--- config.mk ---
export PLATFORM = ihp-sg13g2
export DESIGN_NAME = enc16to4_scan
export DESIGN_NICKNAME = d
export VERILOG_FILES = /design/src/rtl/enc16to4_scan.sv
export SDC_FILE = /design/constraint.sdc
export NUM_CORES = 1
export LEC_CHECK = 0
export BUFFER_PORTS_ARGS = -buffer_cell sg13g2_buf_2
export CORE_MARGIN = 20
export CORE_UTILIZATION = 39
export CTS_CLUSTER_DIAMETER = 80
export DETAILED_ROUTE_END_ITERATION = 16
export GPL_ROUTABILITY_DRIVEN = 1
export PLACE_DENSITY = 0.56
export SETUP_SLACK_MARGIN = 0.2
export SYNTH_ARGS = -nofsm -noshare
export SYNTH_HDL_FRONTEND = slang
export SYNTH_SLANG_ARGS = --single-unit
export TNS_END_PERCENT = 5
--- constraint.sdc ---
create_clock -name Clock -period 2.3 [get_ports Clock]
set_clock_uncertainty 0.15 [all_clocks]
set_input_delay 0.23 -clock Clock [delete_from_list [all_inputs] [get_ports Clock]]
set_output_delay 0.23 -clock Clock [all_outputs]
set_load 0.02 [all_outputs]
--- src/rtl/enc16to4_scan.sv ---
// Sequential 16-to-4 encoder: captures a request vector and hands out the
// index of each set bit, lowest first, one per Valid/Ready transfer.
module enc16to4_scan (
    input  logic        Clock,
    input  logic        Resetn,
    input  logic [0:15] W,
    input  logic        Load,
    input  logic        Ready,
    output logic [3:0]  Y,
    output logic        Valid,
    output logic        Busy,
    output logic [4:0]  Count,
    output logic        Done
);

    typedef enum logic {IDLE, SCAN} state_t;

    state_t      state_q, state_d;
    logic [0:15] pend_q, pend_d;
    logic        done_q, done_d;

    logic [3:0]  y_c;
    logic        found_c;
    logic [4:0]  cnt_c;

    // Fixed-priority search: bit 0 wins, so codes leave in ascending order.
    always_comb begin
        y_c     = 4'd0;
        found_c = 1'b0;
        for (int i = 0; i < 16; i++) begin
            if (!found_c && pend_q[i]) begin
                y_c     = 4'(i);
                found_c = 1'b1;
            end
        end
    end

    always_comb begin
        cnt_c = 5'd0;
        for (int i = 0; i < 16; i++) begin
            cnt_c = cnt_c + {4'd0, pend_q[i]};
        end
    end

    always_comb begin
        pend_d  = pend_q;
        state_d = state_q;
        done_d  = 1'b0;
        case (state_q)
            IDLE: begin
                if (Load) begin
                    if (|W) begin
                        pend_d  = W;
                        state_d = SCAN;
                    end else begin
                        done_d = 1'b1;
                    end
                end
            end
            SCAN: begin
                // Load is deliberately ignored here, even on the final transfer edge.
                if (Ready) begin
                    pend_d[y_c] = 1'b0;
                    if (pend_d == 16'd0) begin
                        state_d = IDLE;
                        done_d  = 1'b1;
                    end
                end
            end
            default: begin
                pend_d  = 16'd0;
                state_d = IDLE;
            end
        endcase
    end

    always_ff @(posedge Clock or negedge Resetn) begin
        if (!Resetn) begin
            state_q <= IDLE;
            pend_q  <= 16'd0;
            done_q  <= 1'b0;
        end else begin
            state_q <= state_d;
            pend_q  <= pend_d;
            done_q  <= done_d;
        end
    end

    // All outputs come from flops only; Ready never reaches Y within a cycle.
    assign Valid = (state_q == SCAN);
    assign Busy  = (state_q == SCAN);
    assign Y     = Valid ? y_c : 4'd0;
    assign Count = cnt_c;
    assign Done  = done_q;

endmodule

After elaboration in Yosys (flattened, before gate mapping)
Cells that the tools add are included.
- flip-flop bits (word level): 18
- bits of input ports: 20
- output and inout port bits: 12
- word-level logic and storage cells: 108
- add/sub/neg operators: 15
- magnitude comparators: 2
- eq/ne operators: 3
- muxes and demuxes: 47
- bitwise operators: 4
- reductions and logical operators: 34
- operators by type and width (kind ; count):
    4-bit 2-to-1 mux ; 14
    5-bit by 1-bit adder with 5-bit output ; 11
    16-bit 2-to-1 mux ; 3
    16-bit one-hot mux with 2 select lines ; 1
    1-bit 2-to-1 mux ; 25
    16-bit AND ; 1
    1-bit logical AND ; 16
    16-bit zero test ; 1
    16-bit NOT ; 1
    16-bit OR reduction ; 1
    1-bit zero test ; 15
    2-bit != test, second input constant ; 3
    4-bit by 1-bit adder with 5-bit output ; 1
    5-bit >= comparator, second input constant ; 1
    5-bit by 1-bit < comparator with 1-bit output, second input constant ; 1
    4-bit NOT with 5-bit output ; 1
    3-bit by 1-bit adder with 4-bit output ; 1
    1-bit demux with 4-bit select ; 1
    1-bit one-hot mux with 2 select lines ; 2
    2-bit by 1-bit adder with 3-bit output ; 1
    3-bit AND reduction ; 1
    1-bit by 1-bit adder with 2-bit output ; 1
    2-bit 2-to-1 mux ; 1
    1-bit NOT ; 1

Longest topological paths before layout
Gate-level depths: netlist of run 1.
- word-level depth: 57
- gate-level depth with buffers: 11
- gate-level depth less buffers: 9

Worst setup path before layout of run 1
No wires, ideal clock.
- kind: register to output
- start point: reg pend_q[10] (netlist bit)
- end point: out Count[3]
- arrival time: 1.736 ns
- data required time: 1.920 ns
- path slack: 0.184 ns
- cell stages (with the launch flop): 12
- buffers on the path: 2
- path through: dfrbpq_1 -> buf_16 -> xnor2_1 -> xnor2_1 -> buf_4 -> nor4_2 -> nor4_2 -> nor2b_2 -> xnor2_1 -> xnor2_1 -> a21o_2 -> a221oi_1
- word-level cells in the longest chain between the ends: 6
- RTL lines (what ; RTL line ; RTL):
    from (decl) ; 19 ; logic [0:15] pend_q, pend_d;
    from (signal assigned) ; 84 ; pend_q <= pend_d;
    5-bit by 1-bit adder with 5-bit output (6 in a row) ; 41 ; cnt_c = cnt_c + {4'd0, pend_q[i]};
    to (decl) ; 12 ; output logic [4:0] Count,
Every way passes these cells.

Worst setup path after layout of run 1
Ends and elaborated chain as after synthesis.

==> out/qor.yml, run 1 <==
status: "complete, no violations"
finish.cell_count_without_fillers: 348
maxSlewHeadroom_pct: 88.4
worst_slew_pin_slew_ns: 0.290
grt_pass1_vias: 2079
path_common_cell: "xnor2_1"
grt_setup_unrepaired: "true"
clk_pin_slew_ns: 0.04
yosys_warnings: 1
finalSetupTns_ns: 0
drc_errors: 0
drive_gt1_share_pct: 18.7
syn_avg_cell_area_um2: 12.4
ys_ff_latch: 18
crit_end: "Count[3]"
core_area_um2: 8620
drv_fanout: 0
cts_buffers: 5
cts_tree: "built"
rr_worst_depth: 10
area_delta_synth_final_pct: 15.3
io_pins: 32
io_buffers: 31
r2r_setup_slack_ns: 0.56
fin_crit_ns: 2.20
htreeDepth: 2
rows: 24
endpoint_kind: "output pin"
antenna_found_initial: 0
metal2_usage_pct: 16.3
track_usage_pct: 6.13
chipWidth_um: 135
drv_cap: 0
syn_inst: 285
fin_crit_sh_pct: 95.8
crit_path_max_fanout: 4
syn_nets: 305
hold_viol_final: 0
clk_path_buf_depth: 2
criticalPathCategory: "register to output pin"
path_depth: 11
hold_path.class: "input pin to register"
ys_top_cells_by_area: "dfrbpq_1 25%, o21ai_1 8.7%, xnor2_1 7.0%"
fp.dieH_um: 135
cp_num_buf_inv: 2
clock.fmax_mhz: 454
hpwl_mm: 6.30
firstDrtPassIters: 4
slowest_delay_ns: 0.19
r2r_start: "pend_q[1]"
routed_wl_mm: 8.03
diodes: 0
num_vias: 2104
finalNetCount: 368
r2r_end: "Busy"
synthFlopType: "dfrbpq_1"
initial_core_util_pct: 41.1
metal3_usage_pct: 9.08
grt_max_degree: 9
die-area_um2: 18300
fin_hold_ws_ns: 0.0640
start_kind: "register"
worstPathRequired_ns: 1.92
viasPerCell: 6.05
critPathTopFamily: "XOR/XNOR gates"
grt_pass1_wl_mm: 12.6
routedWlPerCell_um: 23.1
n_fill_cell: 568
crit_arrival_ns: 1.82
drv_slew: 0
dpl.cell_count: 318
critPathSlowestCell: "dfrbpq_2"
taps: 0
netlist_area_um2: 3550
path_cells: "xnor2_1 -> xnor2_1 -> buf_2 -> xnor2_1 -> a21o_1 -> o21ai_1 -> xor2_1 -> xnor2_1 -> a21o_2 -> a221oi_1 -> buf_2"
grt_util_metal4_pct: 0
grt.busiest_layer: "Metal2"
synth_top_cell_by_area: "dfrbpq_1"
stdcell_area_um2: 4090
drtIter0Drc: 127
synthDistinctLibCells: 32
cts_sinks: 18
clk_latency_ns: 0.19
cp-startpoint: "pend_q[10]"
ys_seq_area_share_pct: 24.9
root_buffer: "buf_4"
ant_nets: 0
overflow: 0
synth_top_area_share_pct: 24.9
postPlaceCellArea_um2: 3750
setup_viol_count_final: 0
place.gp.congestion: 0.515
logic make-up (layout without fill, tap and decap cells):
| kind of cell | Yosys count | after routing | share of synthesized area (%) |
|---|---|---|---|
| buffers and inverters | 48 | 111 | 11.2 |
| xor gates and xnor gates | 21 | 21 | 8.59 |
| DFF | 18 | 18 | 24.9 |
| and+or+nand+nor | 108 | 108 | 28.0 |
| muxes | 8 | 8 | 4.09 |
| AOI/OAI and AO/OA | 82 | 82 | 23.3 |
layer usage:
| layer | up-vias | wire length, um | share of wire, % |
|---|---|---|---|
| Metal3 | 59 | 3340 | 42 |
| Metal1 | 1119 | - | - |
| Metal2 | 924 | 4420 | 55 |
| Metal5 | - | 4 | 0.050 |
| Metal4 | 2 | 257 | 3.2 |
layout make-up:
type / instances / area, um2 / area share [%]
multi-input cells: 219 / 2310 / 56.5
flip-flops and latches: 18 / 896 / 21.9
repair buffers: 81 / 677 / 16.5
inverters: 23 / 125 / 3.06
clock buffers: 5 / 72.6 / 1.77
clock inverters: 2 / 10.9 / 0.266
worst min-delay path: stages:
cell      delay, ns
buf_2          0.06
nand3b_1       0.04
o21ai_1        0.04
cells in the mapped netlist (6+ instances only):
cell type and n:
nand2_1 17, a22oi_1 11, mux2_1 8, nand4_1 7, nor2_1 28, nor2b_1 10
dfrbpq_1 18, and2_1 6, xnor2_1 17, nor3_1 8, a21oi_1 22, a21o_1 11
buf_1 15, o21ai_1 34, nand3_1 7, inv_1 23
registers in the layout, indices dropped and copies added (netlist names):
register	cells
Busy	1
Done	1
pend_q	16
worst min-delay path by stage:
stage / cells past startpoint / start / slack (ns) / end
2_1_floorplan: 0 / Resetn / 0.18 / Busy
3_3_place_gp: 2 / Busy / 0.20 / pend_q[6]
3_5_place_dp: 2 / pend_q[9] / 0.21 / pend_q[9]
4_1_cts: 3 / Load / 0.06 / Done
5_1_grt: 3 / Load / 0.07 / Done
6_report: 3 / Load / 0.06 / Done
metrics by stage:
stage / worst slack, ns / utilization, %
finish: 0.0955 / 47.5
global route: -0.0426 / 47.5
CTS: 0.0817 / 46.6
detailed placement: 0.0992 / 43.5
global placement: 0.163 / 43.5
floorplan: 0.203 / -
repair_timing:
action | 4_1_cts | 5_1_grt
gates resized for setup | 11 | 13
hold buffers | 0 | 0
endpoints found under the setup margin | 6 | 6
pin swaps | 16 | 15
setup buffers | 20 | 3
placed cells by master, fill, tap and decap left out, types with 2 or more instances in the layout:
cell	synthesis	routed
nor2_1	28	27
buf_1	15	41
nand3b_1	2	2
nor4_1	5	4
a21oi_1	22	20
buf_2	4	37
xor2_1	4	4
o21ai_1	34	34
nor3_2	0	2
nand2_1	17	17
and2_1	6	6
buf_4	4	8
inv_1	23	25
dfrbpq_1	18	10
dfrbpq_2	0	8
a21oi_2	0	2
nor2b_1	10	10
nand3_1	7	7
nand2b_1	3	3
a22oi_1	11	11
a221oi_1	3	3
or2_1	5	4
and3_1	2	2
xnor2_1	17	17
a21o_1	11	11
nand4_1	7	7
or3_1	3	3
nor3_1	8	6
nor4_2	3	4
mux2_1	8	8
Power of run 1 is not shown: default switching activity piles up to over one toggle a cycle in this logic, so the estimate is an artifact.
==> run 2: changes to the inputs <==
--- a/config.mk
+++ b/config.mk
@@ -5,7 +5,7 @@
 export SDC_FILE = /design/constraint.sdc
 export NUM_CORES = 1
 export LEC_CHECK = 0
-export BUFFER_PORTS_ARGS = -buffer_cell sg13g2_buf_2
+export BUFFER_PORTS_ARGS = -buffer_cell sg13g2_buf_4
 export CORE_MARGIN = 20
 export CORE_UTILIZATION = 39
 export CTS_CLUSTER_DIAMETER = 80
==> constraint.sdc (replaced) <==
create_clock -name Clock -period 2.6 [get_ports Clock]
set_clock_uncertainty 0.15 [all_clocks]
set_input_delay 0.26 -clock Clock [delete_from_list [all_inputs] [get_ports Clock]]
set_output_delay 0.26 -clock Clock [all_outputs]
set_load 0.02 [all_outputs]
==> run 2 against run 1 <==
Compared with the run above:
- hold slack gained 0.017 ns
- design area up 1.4%
- critical path depth grew 1
- setup slack gained 0.22 ns
- register-to-register slack gained 0.29 ns
- non-clock buffer count is 7 lower
- critical endpoint unchanged
==> out/qor.yml, run 2 (synthesized netlist as in run 1, its figures left out) <==
finish.utilization_pct: 48.1  # +0.67 points
drv_slew: 0  # unchanged
path_cells: "xnor2_1 -> xnor2_1 -> buf_2 -> buf_2 -> nor4_1 -> nor4_2 -> nor2b_2 -> xnor2_1 -> xnor2_1 -> a21o_2 -> a221oi_1 -> buf_4"
grt_pass1_vias: 2037  # -2.0%
place.gp.congestion: 0.512  # -0.60%
core_area_um2: 8620  # unchanged
io_buffers: 31  # unchanged
rr_worst_depth: 9  # -1
r2r_setup_slack_ns: 0.85  # +0.29 ns
track_usage_pct: 6.00  # -0.12 points
layout_common_cells: "37 x buf_4, 37 x buf_1, 34 x o21ai_1"
taps: 0  # unchanged
hold_viol_final: 0  # unchanged
fp.dieH_um: 135  # unchanged
antenna_found_initial: 0  # unchanged
area_delta_synth_final_pct: 17.0
cts_buffers: 5  # unchanged
chipWidth_um: 135  # unchanged
viasPerCell: 6.09  # +0.69%
cts_sinks: 18  # unchanged
htreeDepth: 2  # unchanged
hold_path_startpoint: "W[0]"
grt_setup_unrepaired: "true"
drt-metal2-wl_mm: 4.45  # +0.59%
metal4_length_um: 89  # -65%
grt_pass1_wl_mm: 12.5  # -1.1%
endpoint_kind: "output pin"
clock.fmax_mhz: 437
worst_slew_pin_slew_ns: 0.309  # +0.0194 ns
r2r_end: "Busy"
status: "complete, no violations"
ant_nets: 0  # unchanged
clk_path_buf_depth: 2  # unchanged
rows: 24  # unchanged
diodes: 0  # unchanged
slowest_delay_ns: 0.21  # +0.02 ns
drv_fanout: 0  # unchanged
drtIter0Drc: 108  # -15%
min_path_cells: 3  # unchanged
initial_core_util_pct: 41.1  # unchanged
criticalPathCategory: "register to output pin"
hold_path.class: "input pin to register"
wl_metal3_mm: 3.50  # +4.9%
routed_wl_mm: 8.04  # +0.22%
root_buffer: "buf_4"
r2r_start: "pend_q[1]"
largest-register: "pend_q"
worstPathRequired_ns: 2.19  # +0.27 ns
crit_arrival_ns: 1.88  # +0.06 ns
critPathSlowestCell: "dfrbpq_2"
path_common_cell: "xnor2_1"
finish.cell_count_without_fillers: 341  # -2.0%
routedWlPerCell_um: 23.6  # +2.3%
num_vias: 2076  # -1.3%
crit_path_max_fanout: 6  # +2
io_pins: 32  # unchanged
drc_errors: 0  # unchanged
fin_crit_ns: 2.29
overflow: 0  # unchanged
clk_latency_ns: 0.19  # about the same
clk_pin_slew_ns: 0.05  # about the same
firstDrtPassIters: 4  # unchanged
fin_crit_sh_pct: 87.9
min_to: "pend_q[0]"
start_kind: "register"
die-area_um2: 18300  # unchanged
dpl.cell_count: 317  # -0.31%
maxSlewHeadroom_pct: 87.7  # -0.77 points
hpwl_mm: 6.41  # +1.8%
drv_cap: 0  # unchanged
setup_viol_count_final: 0  # unchanged
grt_max_degree: 9  # unchanged
largest_reg_flops: 16  # unchanged
finalSetupTns_ns: 0  # unchanged
drive_gt1_share_pct: 15.8  # -2.8 points
cts_tree: "built"
finalNetCount: 361  # -1.9%
holdBufCountCts: 0  # unchanged
-- run 2: cell type report --
| type | count | area (um2) |
|---|---|---|
| fill | 561 | 4470 |
| multi-input combinational | 219 | 2270 |
| sequential | 18 | 894 |
| timing repair buffer | 74 | 778 |
| inverter | 23 | 125 |
| clock buffer | 5 | 72.6 |
| clock inverter | 2 | 10.9 |
-- run 2: worst max-delay path by stage --
stage | endpoint | start | slack (ns) | cells after the start
3_3_place_gp | Count[3] | pend_q[10] | 0.31 | 11
3_5_place_dp | Count[3] | pend_q[10] | 0.24 | 11
6_report | Count[3] | pend_q[10] | 0.31 | 12
2_1_floorplan | Count[3] | pend_q[10] | 0.45 | 11
4_1_cts | Count[3] | pend_q[10] | 0.21 | 10
5_1_grt | Count[3] | pend_q[5] | 0.20 | 10
-- run 2: repair_timing --
action	in CTS	in global routing
hold endpoints to repair	0	0
endpoints found under the setup margin	2	2
pin swaps	5	8
setup buffers	8	9
gates resized for setup	3	7
-- run 2: per-stage QoR --
step                      setup slack, ns  cell area (um2)  hold WS [ns]
after floorplan                     0.454             3550         0.182
after global placement              0.309             3910         0.200
after detailed placement            0.240             3910         0.201
after CTS                           0.211             4070        0.0744
after global routing                0.198             4150        0.0710
final                               0.314             4150        0.0813
-- run 2: per-layer routing --
layer,vias to the layer above,GRT usage [%],share of wire (%)
Metal4,0,0,1.1
Metal3,28,9.46,44
Metal1,1105,-,-
Metal5,-,0,0
Metal2,943,15.3,55
-- run 2: critical path: cells and delay by family (launching register included) --
kind                   cells  cell delay, ns
AO/OA/AOI/OAI              2            0.33
XOR/XNOR                   4            0.47
buffers and inverters      3            0.36
flip-flops                 1            0.21
AND/OR/NAND/NOR            3            0.33
Power of run 2 is left out for the same reason.
==> run 3: changes to the inputs <==
--- a/config.mk
+++ b/config.mk
@@ -7,11 +7,11 @@
 export LEC_CHECK = 0
 export BUFFER_PORTS_ARGS = -buffer_cell sg13g2_buf_4
 export CORE_MARGIN = 20
-export CORE_UTILIZATION = 39
+export CORE_UTILIZATION = 52
 export CTS_CLUSTER_DIAMETER = 80
 export DETAILED_ROUTE_END_ITERATION = 16
 export GPL_ROUTABILITY_DRIVEN = 1
-export PLACE_DENSITY = 0.56
+export PLACE_DENSITY = 0.72
 export SETUP_SLACK_MARGIN = 0.2
 export SYNTH_ARGS = -nofsm -noshare
 export SYNTH_HDL_FRONTEND = slang
==> run 3 against run 2 <==
Compared with the run above:
- die area is 18% lower
- fmax is 4.5% lower
- setup slack worse by 0.11 ns
- first-iteration DRC count is 8.3% lower
- non-clock buffer count is 8 lower
- register-to-register slack worse by 0.10 ns
- critical path type unchanged
==> out/qor.yml, run 3 (synthesized netlist as in run 1, its figures left out) <==
grt_setup_unrepaired: "true"
place.gp.congestion: 0.508  # -0.70%
wl_metal3_mm: 3.13  # -11%
start_kind: "register"
top_layer_used: "Metal4"
metal4_length_um: 213  # +140%
largest_reg_flops: 16  # unchanged
fp.dieH_um: 123  # -9.4%
grt_pass1_wl_mm: 12.0  # -4.3%
diodes: 0  # unchanged
clk_pin_slew_ns: 0.05  # about the same
taps: 0  # unchanged
endpoint_kind: "output pin"
worst_slew_pin_slew_ns: 0.265  # -0.0443 ns
finalSetupTns_ns: 0  # unchanged
ant_nets: 0  # unchanged
drtIter0Drc: 99  # -8.3%
setup_viol_count_final: 0  # unchanged
holdBufCountCts: 0  # unchanged
cts_tree: "built"
hold_path.class: "input pin to register"
firstDrtPassIters: 4  # unchanged
finalNetCount: 353  # -2.2%
chipWidth_um: 123  # -9.4%
criticalPathCategory: "register to output pin"
layout_commonest_cell: "buf_4"
maxSlewHeadroom_pct: 89.4  # +1.8 points
io_pins: 32  # unchanged
cts_buffers: 5  # unchanged
grt_max_degree: 9  # unchanged
cts_sinks: 18  # unchanged
fin_crit_ns: 2.39  # +0.107 ns
worstPathRequired_ns: 2.19  # about the same
drv_fanout: 0  # unchanged
layout_common_cells: "37 x buf_4, 34 x o21ai_1, 32 x buf_1"
drv_slew: 0  # unchanged
area_delta_synth_final_pct: 14.9
num_vias: 2013  # -3.0%
status: "complete, no violations"
drt-metal2-wl_mm: 4.16  # -6.6%
largest-register: "pend_q"
drv_cap: 0  # unchanged
rows: 21  # -13%
grt_pass1_vias: 1949  # -4.3%
track_usage_pct: 6.85  # +0.84 points
n_fill_cell: 382  # -32%
clk_latency_ns: 0.19  # about the same
drc_errors: 0  # unchanged
routed_wl_mm: 7.50  # -6.8%
drive_gt1_share_pct: 13.8  # -2.0 points
antenna_found_initial: 0  # unchanged
clk_path_buf_depth: 2  # unchanged
core_area_um2: 6520  # -24%
crit_path_max_fanout: 6  # unchanged
initial_core_util_pct: 54.4  # +13 points
htreeDepth: 2  # unchanged
viasPerCell: 6.05  # -0.71%
die-area_um2: 15000  # -18%
clock.fmax_mhz: 418  # -4.5%
crit_arrival_ns: 1.98  # +0.10 ns
routedWlPerCell_um: 22.5  # -4.6%
fin_crit_sh_pct: 92.1  # +4.1 points
hpwl_mm: 6.00  # -6.5%
hold_viol_final: 0  # unchanged
overflow: 0  # unchanged
root_buffer: "buf_4"
io_buffers: 31  # unchanged
## run 3: changes by cell type in the layout (fill, tap and decap cells not counted)
cell	previous run	this run
dfrbpq_1	11	16
buf_1	37	32
dfrbpq_2	7	2
buf_2	5	2
## run 3: critical path, stage by stage (launching register included)
cell and delay, ns:
dfrbpq_1 0.22, xnor2_1 0.12, xnor2_1 0.12, buf_2 0.11, buf_1 0.08, o21ai_1 0.09, nand4_1 0.21, nor2b_2 0.08
xnor2_1 0.15, xnor2_1 0.13, a21o_2 0.17, a221oi_1 0.17, buf_4 0.14
## run 3: worst paths after layout
kind / start / end / slack, ns / cells after the start
worst max-delay path: pend_q[8] / Count[3] / 0.21 / 12
worst min-delay path: W[0] / pend_q[0] / 0.08 / 3
worst max register to register: pend_q[0] / Busy / 0.75 / 9
worst min register to register: pend_q[9] / pend_q[9] / 0.21 / 2
max in group asynchronous: Resetn / pend_q[8] / 1.64 / 3
min in group asynchronous: Resetn / pend_q[12] / 0.11 / 1
## run 3: final cells by class
type | count | area, um2 | area share (%)
Multi-Input combinational cell | 219 | 2270 | 55.6
Timing Repair Buffer | 66 | 715 | 17.5
Clock buffer | 5 | 72.6 | 1.78
Inverter | 23 | 125 | 3.07
Clock inverter | 2 | 10.9 | 0.267
Sequential cell | 18 | 885 | 21.7
## run 3: routing by layer
| layer | global-route usage, % | vias up |
|---|---|---|
| Metal3 | 9.98 | 41 |
| Metal4 | 0 | 0 |
| Metal5 | 0 | - |
| Metal2 | 18.5 | 881 |
| Metal1 | - | 1091 |
## run 3: repair_timing
action | in CTS | in global routing
pin swaps | 4 | 3
setup buffers | 4 | 6
setup endpoints to repair | 2 | 6
gates resized for setup | 2 | 1
## run 3: per-stage QoR
| step | area [um2] | hold slack (ns) | util [%] | setup WS (ns) | std cells |
|---|---|---|---|---|---|
| after detailed placement | 3910 | 0.184 | 60.0 | 0.246 | 316 |
| after global placement | 3910 | 0.185 | 60.0 | 0.317 | 316 |
| after CTS | 4030 | 0.0819 | 61.9 | 0.204 | 327 |
| after global routing | 4080 | 0.0799 | 62.6 | 0.0791 | 333 |
| after floorplan | 3550 | 0.182 | - | 0.454 | 285 |
| final | 4080 | 0.0827 | 62.6 | 0.206 | 333 |
Power of run 3 is left out for the same reason.
